--- config.mk ---
export PLATFORM = ihp-sg13g2
export DESIGN_NAME = cache_ctrl_param
export DESIGN_NICKNAME = d
export VERILOG_FILES = /design/src/rtl/cache_ctrl_param.sv
export SDC_FILE = /design/constraint.sdc
export NUM_CORES = 1
export LEC_CHECK = 0
export CORE_UTILIZATION = 55
export CTS_CLUSTER_DIAMETER = 30
export CTS_CLUSTER_SIZE = 5
export DETAILED_ROUTE_END_ITERATION = 10
export DONT_BUFFER_PORTS = 1
export PLACE_DENSITY = 0.72
export SLEW_MARGIN = 20
export SYNTH_ARGS = -nofsm -noshare
export SYNTH_HDL_FRONTEND = slang
export SYNTH_SLANG_ARGS = --single-unit
export TNS_END_PERCENT = 5
--- constraint.sdc ---
create_clock -name clk_i -period 5.1 [get_ports clk_i]
set_clock_uncertainty 0.1 [all_clocks]
set_input_delay 0 -clock clk_i [delete_from_list [all_inputs] [get_ports clk_i]]
set_output_delay 0 -clock clk_i [all_outputs]
set_load 0.05 [all_outputs]
--- src/rtl/cache_ctrl_param.sv ---
// Direct-mapped, write-through, no-write-allocate cache controller with a latency-tolerant line fill.
// Define CACHE_STATS_EN to add saturating hit/miss counters (hit_cnt_o, miss_cnt_o).
module cache_ctrl_param #(
  parameter int unsigned ADDR_W = 16,
  parameter int unsigned DATA_W = 16,
  parameter int unsigned LINES  = 8,
  parameter int unsigned WORDS  = 8
) (
  input  logic              clk_i,
  input  logic              rst_i,
  input  logic              req_valid_i,
  input  logic              req_write_i,
  input  logic [ADDR_W-1:0] req_addr_i,
  input  logic [DATA_W-1:0] req_wdata_i,
  output logic [DATA_W-1:0] rdata_o,
  output logic              hit_o,
  output logic              stall_o,
  output logic              mem_en_o,
  output logic              mem_wr_o,
  output logic [ADDR_W-1:0] mem_addr_o,
  output logic [DATA_W-1:0] mem_wdata_o,
  input  logic [DATA_W-1:0] mem_rdata_i,
  input  logic              mem_rvalid_i
`ifdef CACHE_STATS_EN
  ,
  output logic [15:0]       hit_cnt_o,
  output logic [15:0]       miss_cnt_o
`endif
);

  localparam int unsigned OFF_W = $clog2(WORDS);
  localparam int unsigned IDX_W = $clog2(LINES);
  localparam int unsigned TAG_W = ADDR_W - OFF_W - IDX_W - 1;
  localparam int unsigned CNT_W = OFF_W + 1;
  localparam logic [CNT_W-1:0] LastWord = CNT_W'(WORDS - 1);

  typedef enum logic [1:0] {StIdle, StFill, StWait} state_e;

  state_e                   state_q, state_d;
  logic [TAG_W-1:0]         tag_q [LINES];
  logic [LINES-1:0]         valid_q, valid_d;
  logic [DATA_W-1:0]        data_q [LINES*WORDS];
  logic [TAG_W-1:0]         lat_tag_q, lat_tag_d;
  logic [IDX_W-1:0]         lat_idx_q, lat_idx_d;
  logic [CNT_W-1:0]         issue_cnt_q, issue_cnt_d;
  logic [CNT_W-1:0]         ret_cnt_q, ret_cnt_d;

  logic [OFF_W-1:0]         req_off;
  logic [IDX_W-1:0]         req_idx;
  logic [TAG_W-1:0]         req_tag;
  logic                     hit;
  logic                     store_hit;
  logic                     fill_we;
  logic                     line_done;
  logic                     load_miss;
  logic                     unused_addr_lsb;

  assign req_off         = req_addr_i[OFF_W:1];
  assign req_idx         = req_addr_i[OFF_W+IDX_W:OFF_W+1];
  assign req_tag         = req_addr_i[ADDR_W-1:OFF_W+IDX_W+1];
  assign unused_addr_lsb = req_addr_i[0];

  assign hit       = req_valid_i && (state_q == StIdle) && valid_q[req_idx]
                     && (tag_q[req_idx] == req_tag);
  assign store_hit = hit && req_write_i;
  assign load_miss = req_valid_i && !req_write_i && !hit && (state_q == StIdle);
  // Returns only count while a fill is outstanding; strays after reset land in IDLE.
  assign fill_we   = mem_rvalid_i && (state_q != StIdle);
  assign line_done = fill_we && (ret_cnt_q == LastWord);

  assign hit_o   = hit;
  assign rdata_o = hit ? data_q[{req_idx, req_off}] : '0;

  always_comb begin
    state_d     = state_q;
    valid_d     = valid_q;
    lat_tag_d   = lat_tag_q;
    lat_idx_d   = lat_idx_q;
    issue_cnt_d = issue_cnt_q;
    ret_cnt_d   = ret_cnt_q;
    stall_o     = 1'b0;
    mem_en_o    = 1'b0;
    mem_wr_o    = 1'b0;
    mem_addr_o  = '0;
    mem_wdata_o = '0;

    unique case (state_q)
      StIdle: begin
        if (req_valid_i && req_write_i) begin
          mem_en_o    = 1'b1;
          mem_wr_o    = 1'b1;
          mem_addr_o  = req_addr_i;
          mem_wdata_o = req_wdata_i;
        end else if (load_miss) begin
          stall_o     = 1'b1;
          lat_tag_d   = req_tag;
          lat_idx_d   = req_idx;
          issue_cnt_d = '0;
          ret_cnt_d   = '0;
          state_d     = StFill;
        end
      end
      StFill: begin
        stall_o     = 1'b1;
        mem_en_o    = 1'b1;
        mem_addr_o  = {lat_tag_q, lat_idx_q, issue_cnt_q[OFF_W-1:0], 1'b0};
        issue_cnt_d = issue_cnt_q + 1'b1;
        if (issue_cnt_q == LastWord) state_d = StWait;
      end
      StWait: begin
        stall_o = 1'b1;
      end
      default: state_d = StIdle;
    endcase

    if (fill_we) begin
      ret_cnt_d = ret_cnt_q + 1'b1;
      if (line_done) begin
        valid_d[lat_idx_q] = 1'b1;
        state_d            = StIdle;
      end
    end
  end

  always_ff @(posedge clk_i) begin
    if (rst_i) begin
      state_q     <= StIdle;
      valid_q     <= '0;
      lat_tag_q   <= '0;
      lat_idx_q   <= '0;
      issue_cnt_q <= '0;
      ret_cnt_q   <= '0;
    end else begin
      state_q     <= state_d;
      valid_q     <= valid_d;
      lat_tag_q   <= lat_tag_d;
      lat_idx_q   <= lat_idx_d;
      issue_cnt_q <= issue_cnt_d;
      ret_cnt_q   <= ret_cnt_d;
    end
  end

  // Tag and data arrays need no reset: the valid bits gate every use.
  always_ff @(posedge clk_i) begin
    if (store_hit) data_q[{req_idx, req_off}] <= req_wdata_i;
    if (fill_we) data_q[{lat_idx_q, ret_cnt_q[OFF_W-1:0]}] <= mem_rdata_i;
    if (line_done) tag_q[lat_idx_q] <= lat_tag_q;
  end

`ifdef CACHE_STATS_EN
  logic [15:0] hit_cnt_q, hit_cnt_d;
  logic [15:0] miss_cnt_q, miss_cnt_d;

  always_comb begin
    hit_cnt_d  = hit_cnt_q;
    miss_cnt_d = miss_cnt_q;
    if (hit && (hit_cnt_q != 16'hFFFF)) hit_cnt_d = hit_cnt_q + 16'd1;
    if (load_miss && (miss_cnt_q != 16'hFFFF)) miss_cnt_d = miss_cnt_q + 16'd1;
  end

  always_ff @(posedge clk_i) begin
    if (rst_i) begin
      hit_cnt_q  <= '0;
      miss_cnt_q <= '0;
    end else begin
      hit_cnt_q  <= hit_cnt_d;
      miss_cnt_q <= miss_cnt_d;
    end
  end

  assign hit_cnt_o  = hit_cnt_q;
  assign miss_cnt_o = miss_cnt_q;
`endif

endmodule

==> metrics.md, run 1 <==
| Metric | Value |
|---|---|
| Num CTS Buffers | 404 |
| Most frequent CP cell | buf_1 |
| Hold Path Class | input pin to register |
| Routed vias/inst | 6.040 |
| Clk slew on worst S/H paths | 20 ps |
| Crit path buffers/inverters | 3 |
| Clock latency on the worst-skew pair | 430 ps |
| Worst hold start | req_addr_i[5] |
| Die Footprint | 209300 sq um |
| CP max stage cell | nand4_1 |
| Vias in the first global route | 34.15k |
| Final hold vios | 0 |
| Final Util | 70.67% |
| Register-to-register setup slack | 1620 ps |
| Critical path cell sequence | mux4_1, mux2_1, xnor2_1, nand4_1, buf_1, nor2_1, nand2_1, inv_8, buf_1, or2_1, nand3_1 |
| Worst Hold End | data_q[10][4] |
| Yosys warns | 1 |
| PwrDens | 239.5 nW/um^2 |
| Largest net degree at the start of global routing | 262 |
| Critical Path End Type | primary output |
| First-pass GRT wire length | 280.7 mm |
| Area Growth Syn to Fin | 27.42% |
| Max stage delay on crit path | 600 ps |
| Setup-failing EPs final | 0 |
| WS Path Type | register to primary output |
| I/O pins | 105 |
| Hold path depth | 4 |
| Peak VDD IR | 6.961 mV |
| Ys flop type | dfrbpq_1 |
| Largest area contributor in the netlist | dfrbpq_1 |
| Max-fanout violation count | 2 |
| Final worst slack | 1502 ps |
| Antenna diode count | 0 |
| Total grt overflow | 0 |
| Max Slew Vio Count | 0 |
| Seq cells post-synth | 1126 |
| Row cnt | 111 |
| Wire per inst | 37.16 microns |
| Final #Nets | 4990 |
| Share of power burned in registers | 41.6% |
| Core ar. | 177000 sq um |
| ANT nets after route | 0 |
| Synth top cells by count | 1148 x mux2_1, 1126 x dfrbpq_1, 346 x mux4_1, 201 x buf_1, 77 x buf_4 |
| Synth cell types | 38 |
| FF-to-FF End | data_q[40][7] |
| CTS tree | built |
| Gr usage total | 11.70% |
| Setup crit start kind | register |
| N_taps | 0 |
| WL final | 191.7 mm |
| Cells after Synth | 3415 |
| Min Tclk post-route | 3598 ps |
| Placement Setup Slack | 1779 ps |
| Cells after DPL | 4457 |
| Tot Pwr | 29.96 mW |
| Critical Path RT | 5000 ps |
| Max Fclk | 277.9 MHz |
| Arrival @ worst endpoint | 3500 ps |
| Fraction of layout cells with a size suffix above 1 | 10.72% |
| Filler-free cell count of the finished design | 5160 |
| Combinational power share | 3.3% |
| Setup TNS | 0 ps |
| Internal | 25.19 mW |
| Top cells by area, synth | dfrbpq_1 56%, mux2_1 21%, mux4_1 13%, buf_8 1.8%, buf_1 1.5% |
| RR Startpoint | state_q[0] |
| CTS HTree Levels | 6 |
| Clock sinks | 1126 |
| DP HPWL | 125.9 mm |
| Die height | 457.5 microns |
| Port Buffers | 0 |
| Max Fanout on Critical Path | 8 |
| Iteration-0 DRC Markers | 1326 |
| Slew at the pin closest to its max-slew limit | 983.9 ps |
| Failing checks | max-fanout violations |
| Initial antenna violation count | 5 |
| Avg Cell Area, Syn | 28.75 sq um |
| R2R depth | 11 |
| Die width | 457.5 microns |
| Worst slew margin | 60.76% |
| Fill cells | 6713 |
| Net switching power | 4.771 mW |
| Leakage power | 4436 nW |
| Via count | 31.17k |
| Status | finished with violations |
| Sequential area share after synthesis | 56.18% |
| 1st-pass router iterations | 4 |
| Top delay family on crit path | simple AND/OR/NAND/NOR gates |
| Starting Density | 55.46% |
| Unrepaired setup endpoints after global routing | false |
| Count leader, synth | mux2_1 |
| Remaining DRCs | 0 |
| Sw frac | 15.93% |
| Max capacitance violation total | 0 |
| Clk pwr share | 55.1% |
| CTS resizes | 0 |
| Share of the synthesized area in the top cell type | 56.18% |
| Worst-case clock buffer depth | 4 |
| Clock root cell | buf_16 |
| Mapped Area | 98180 sq um |
| Routability congestion estimate from global placement | 0.4673 |
| Final period utilization | 70.56% |
## power groups by stage
stage	clock, mW	combinational (mW)	sequential, mW
finish	16.5	0.998	12.5
global placement	0	0.938	12.5
CTS	16.5	0.995	12.5
detailed placement	0	0.944	12.5
global route	17.0	1.11	12.5
floorplan	0	0.853	12.5
## flip-flops by register name (all words and copies together) (netlist names)
name         cells
ret_cnt_q        4
valid_q          8
issue_cnt_q      4
lat_tag_q        9
lat_idx_q        3
state_q          2
tag_q           72
data_q        1024
## cell type report
class | count | area (sq um) | share of cell area (%)
multi-input cells | 1847 | 37480 | 29.96
flip-flops and latches | 1126 | 55160 | 44.09
clock buffers | 441 | 19390 | 15.50
repair buffers | 405 | 3554 | 2.841
clock inverters | 188 | 1179 | 0.9427
tie cells | 1126 | 8172 | 6.532
inverters | 27 | 163.3 | 0.1305
## stage by stage
step	instance area, sq um	hold slack, ps
6_report	125100	35.45
5_1_grt	125100	8.487
4_1_cts	125000	0.5475
3_5_place_dp	103400	-10.15
3_3_place_gp	103400	-24.22
2_1_floorplan	106300	63.32
## cell families (layout without fill, tap and decap cells)
| group | Yosys count | in the layout | share of synthesized area [%] |
|---|---|---|---|
| muxes | 1494 | 1494 | 34.64 |
| xor gates and xnor gates | 9 | 9 | 0.1331 |
| buffers and inverters | 441 | 1061 | 5.636 |
| DFF | 1126 | 1126 | 56.18 |
| AOI/OAI and AO/OA | 129 | 129 | 1.339 |
| and+or+nand+nor | 215 | 215 | 2.060 |
| other | 1 | 1126 | 0.007392 |
## worst register-to-register path, stage delays in order, from the launching register on
cell and delay, ps:
dfrbpq_1 200, o21ai_1 590, buf_1 280, buf_1 220
mux2_1 220, nor2_1 160, nand2_1 100, nor4_2 360
o21ai_1 460, buf_1 250, buf_1 220, mux2_1 180
## layer usage
layer	global-route usage [%]	wire length, microns	vias to the layer above
Metal2	27.96	100900	14700
Metal5	0.001620	69	-
Metal3	19.38	87530	394
Metal4	0.1841	3225	9
Metal1	-	-	16070
## repair_timing
action | in CTS | in global routing
hold buffers | 65 | 1
setup buffers | 0 | 0
hold endpoints to repair | 139 | 1
endpoints found under the setup margin | 0 | 0
## worst max path at each step
stage                     slack, ps        start  cells past startpoint             end
after global placement         1870   state_q[0]                     12  data_q[26][10]
after CTS                      1420  tag_q[7][7]                     11         stall_o
final                          1500  tag_q[3][6]                     11         stall_o
after global routing           1230  tag_q[7][7]                     11         stall_o
after detailed placement       1780   state_q[0]                     11  data_q[21][11]
after floorplan                3260  tag_q[5][8]                     12  data_q[18][10]
## cell usage in the layout, fill, tap and decap left out, types with 42 or more instances in the layout
master	count
and2_1	42
buf_1	338
buf_16	413
dfrbpq_1	1126
dlygate4sd3_1	66
inv_1	126
inv_2	88
mux2_1	1148
mux4_1	346
o21ai_1	51
tiehi	1126
(Power assumes the default switching activity.)
==> run 2: changes to the inputs <==
clock period = 3.75 ns   (was 5.1 ns; I/O delays follow)
==> run 2 against run 1 <==
The flow still finishes with violations (max-fanout violations). Register-to-register slack worse by 990 ps. Non-clock buffer count is 25 higher. Sequential power is 36% higher. Sequential share of layout area is 1.1 points lower. Utilization is 1.8 points higher. Design area is 2.6% higher. Critical path type is now register to register. Largest power group unchanged.
==> metrics.md, run 2 (synthesis gave the netlist of run 1 again) <==
| Metric | Value |
|---|---|
| Total grt overflow | 0 (unchanged) |
| Arrival @ worst endpoint | 3330 ps (was 3500 ps) |
| Hold path depth | 5 (was 4) |
| Clk pwr share | 58.0% (was 55.1%) |
| Core ar. | 177000 sq um (unchanged) |
| Initial antenna violation count | 4 (was 5) |
| Clock latency on the worst-skew pair | 430 ps (about the same) |
| Share of power burned in registers | 38.9% (was 41.6%) |
| I/O pins | 105 (unchanged) |
| ANT nets after route | 0 (unchanged) |
| Die height | 457.5 microns (unchanged) |
| 1st-pass router iterations | 5 (was 4) |
| Final #Nets | 5028 (was 4990) |
| Combinational power share | 3.1% (was 3.3%) |
| N_taps | 0 (unchanged) |
| Max Fclk | 320.6 MHz |
| Metal3 wire length | 88.71 mm (was 87.53 mm) |
| Metal4 wire length | 2.800 mm (was 3.225 mm) |
| Remaining DRCs | 0 (unchanged) |
| Net switching power | 7.015 mW (was 4.771 mW) |
| Die width | 457.5 microns (unchanged) |
| Critical Path RT | 3970 ps (was 5000 ps) |
| Failing checks | max-fanout violations (unchanged) |
| Regs by FF count | data_q (1024), tag_q (72), lat_tag_q (9) (unchanged) |
| Max-fanout violation count | 2 (unchanged) |
| Gr usage total | 11.83% (was 11.70%) |
| Worst hold margin | 59.55 ps (was 35.45 ps) |
| Max layer used | Metal5 (unchanged) |
| Most common cell after layout, fill and taps aside | mux2_1 (unchanged) |
| CTS tree | built (unchanged) |
| Num CTS Buffers | 417 (was 404) |
| CTS HTree Levels | 6 (unchanged) |
| Leakage power | 4331 nW (was 4436 nW) |
| Starting Density | 55.46% (unchanged) |
| Die Footprint | 209300 sq um (unchanged) |
| Area Growth Syn to Fin | 30.69% (was 27.42%) |
| Row cnt | 111 (unchanged) |
| Worst hold start | req_addr_i[6] (was req_addr_i[5]) |
| R2R depth | 13 (was 11) |
| Max stage delay on crit path | 390 ps (was 600 ps) |
| Peak VDD IR | 8.796 mV (was 6.961 mV) |
| Final worst slack | 630.9 ps (was 1502 ps) |
| Biggest register | data_q (unchanged) |
| Worst Hold End | data_q[2][14] (was data_q[10][4]) |
| Worst slew margin | 49.62% (was 60.76%) |
| Worst-case clock buffer depth | 4 (unchanged) |
| Clock sinks | 1126 (unchanged) |
| DP HPWL | 125.5 mm (was 125.9 mm) |
| Setup TNS | 0 ps (unchanged) |
| Via count | 31.83k (was 31.17k) |
| Register-to-register setup slack | 630 ps (was 1620 ps) |
| Routability congestion estimate from global placement | 0.4734 (was 0.4673) |
| FF-to-FF End | issue_cnt_q[1] (was data_q[40][7]) |
| Largest register FFs | 1024 (unchanged) |
| Clock root cell | buf_16 (unchanged) |
| Final period utilization | 83.18% |
| Crit path buffers/inverters | 5 (was 3) |
| Fraction of layout cells with a size suffix above 1 | 12.94% (was 10.72%) |
| Sw frac | 16.08% (was 15.93%) |
| Max capacitance violation total | 0 (unchanged) |
| Unrepaired setup endpoints after global routing | false (unchanged) |
| Vias in the first global route | 34.51k (was 34.15k) |
| Min Tclk post-route | 3119 ps |
| Slew at the pin closest to its max-slew limit | 1263 ps (was 983.9 ps) |
| Wire per inst | 37.12 microns (was 37.16 microns) |
| Internal | 36.61 mW (was 25.19 mW) |
| Iteration-0 DRC Markers | 1710 (was 1326) |
| Final hold vios | 0 (unchanged) |
| Port Buffers | 0 (unchanged) |
| Placement Setup Slack | 832.4 ps (was 1779 ps) |
| WL final | 195.0 mm (was 191.7 mm) |
| Antenna diode count | 0 (unchanged) |
| RR Startpoint | valid_q[4] (was state_q[0]) |
| Hold Path Class | input pin to register (unchanged) |
| CP max stage cell | dlygate4sd3_1 (was nand4_1) |
| Clk slew on worst S/H paths | 20 ps (about the same) |
| Setup-failing EPs final | 0 (unchanged) |
| Max Fanout on Critical Path | 8 (unchanged) |
| Max Slew Vio Count | 0 (unchanged) |
| Routed vias/inst | 6.060 (was 6.040) |
| Filler-free cell count of the finished design | 5253 (was 5160) |
| Setup crit start kind | register (unchanged) |
| Status | finished with violations (unchanged) |
| Critical Path End Type | register (was primary output) |
| First-pass GRT wire length | 285.1 mm (was 280.7 mm) |
| Cells after DPL | 4483 (was 4457) |
| Metal2 WL | 103.2 mm (was 100.9 mm) |
| WS Path Type | register to register (was register to primary output) |
| Critical path cell sequence | mux4_1, nor2b_1, a21oi_1, or4_1, buf_1, nor2_1, buf_1, nand2_1, inv_8, buf_1, o21ai_1, a21oi_1, dlygate4sd3_1 (was mux4_1, mux2_1, xnor2_1, nand4_1, buf_1, nor2_1, nand2_1, inv_8, buf_1, or2_1, nand3_1) |
| Commonest non-fill, non-tap cells in the layout | 1148 x mux2_1, 1126 x dfrbpq_1, 1126 x tiehi, 465 x buf_16, 346 x mux4_1 (was 1148 x mux2_1, 1126 x dfrbpq_1, 1126 x tiehi, 413 x buf_16, 346 x mux4_1) |
| Most frequent CP cell | buf_1 (unchanged) |
| PwrDens | 340.0 nW/um^2 (was 239.5 nW/um^2) |
| Largest net degree at the start of global routing | 262 (unchanged) |
| Top delay family on crit path | buffers and inverters (was simple AND/OR/NAND/NOR gates) |
==> run 2: power groups by stage <==
stage | combinational [mW] | clock (mW) | sequential, mW
after floorplan | 1.16 | 0 | 17.0
after global placement | 1.27 | 0 | 17.1
after detailed placement | 1.28 | 0 | 17.1
after CTS | 1.35 | 25.3 | 17.0
after global routing | 1.54 | 26.0 | 17.0
final | 1.37 | 25.3 | 17.0
==> run 2: worst reg2reg max path: stages (launching register included) <==
cell and delay, ps:
dfrbpq_1 200, mux4_1 180, nor2b_1 150, a21oi_1 80
or4_1 360, buf_1 210, nor2_1 230, buf_1 180
nand2_1 280, inv_8 90, buf_1 290, o21ai_1 140
a21oi_1 120, dlygate4sd3_1 390
==> run 2: worst max-delay path by stage <==
| stage | cells after the start | to | startpoint |
|---|---|---|---|
| 2_1_floorplan | 12 | data_q[18][10] | tag_q[5][8] |
| 3_3_place_gp | 9 | data_q[45][8] | state_q[0] |
| 3_5_place_dp | 8 | data_q[37][5] | req_addr_i[3] |
| 4_1_cts | 11 | rdata_o[1] | valid_q[4] |
| 5_1_grt | 8 | rdata_o[14] | req_addr_i[3] |
| 6_report | 13 | issue_cnt_q[1] | valid_q[4] |
==> run 2: final cells by class <==
cell class                      count  area [sq um]
Clock inverter                    186          1187
Timing Repair Buffer              430          3974
Tie cell                         1126          8172
Fill cell                        6425         48710
Multi-Input combinational cell   1847         37480
Sequential cell                  1126         55160
Inverter                           27         163.3
Clock buffer                      511         22180
==> run 2: through the flow <==
stage                     cell area [sq um]  total power [mW]  utilization (%)
after floorplan                      106300             18.16                -
after CTS                            128200             43.61            72.44
final                                128300             43.63            72.48
after detailed placement             103800             18.34            58.64
after global placement               103800             18.32            58.64
after global routing                 128300             44.48            72.48
==> run 2: timing repair <==
item | in CTS | in global routing
hold buffers | 65 | 0
setup buffers | 0 | 0
resized for setup | 0 | 2
endpoints found under the setup margin | 0 | 2
hold endpoints to repair | 104 | 0
==> run 2: metal layers <==
layer,global-route usage (%),vias up
Metal1,-,16190
Metal5,0.05346,-
Metal2,28.36,15190
Metal4,0.04157,28
Metal3,19.59,429
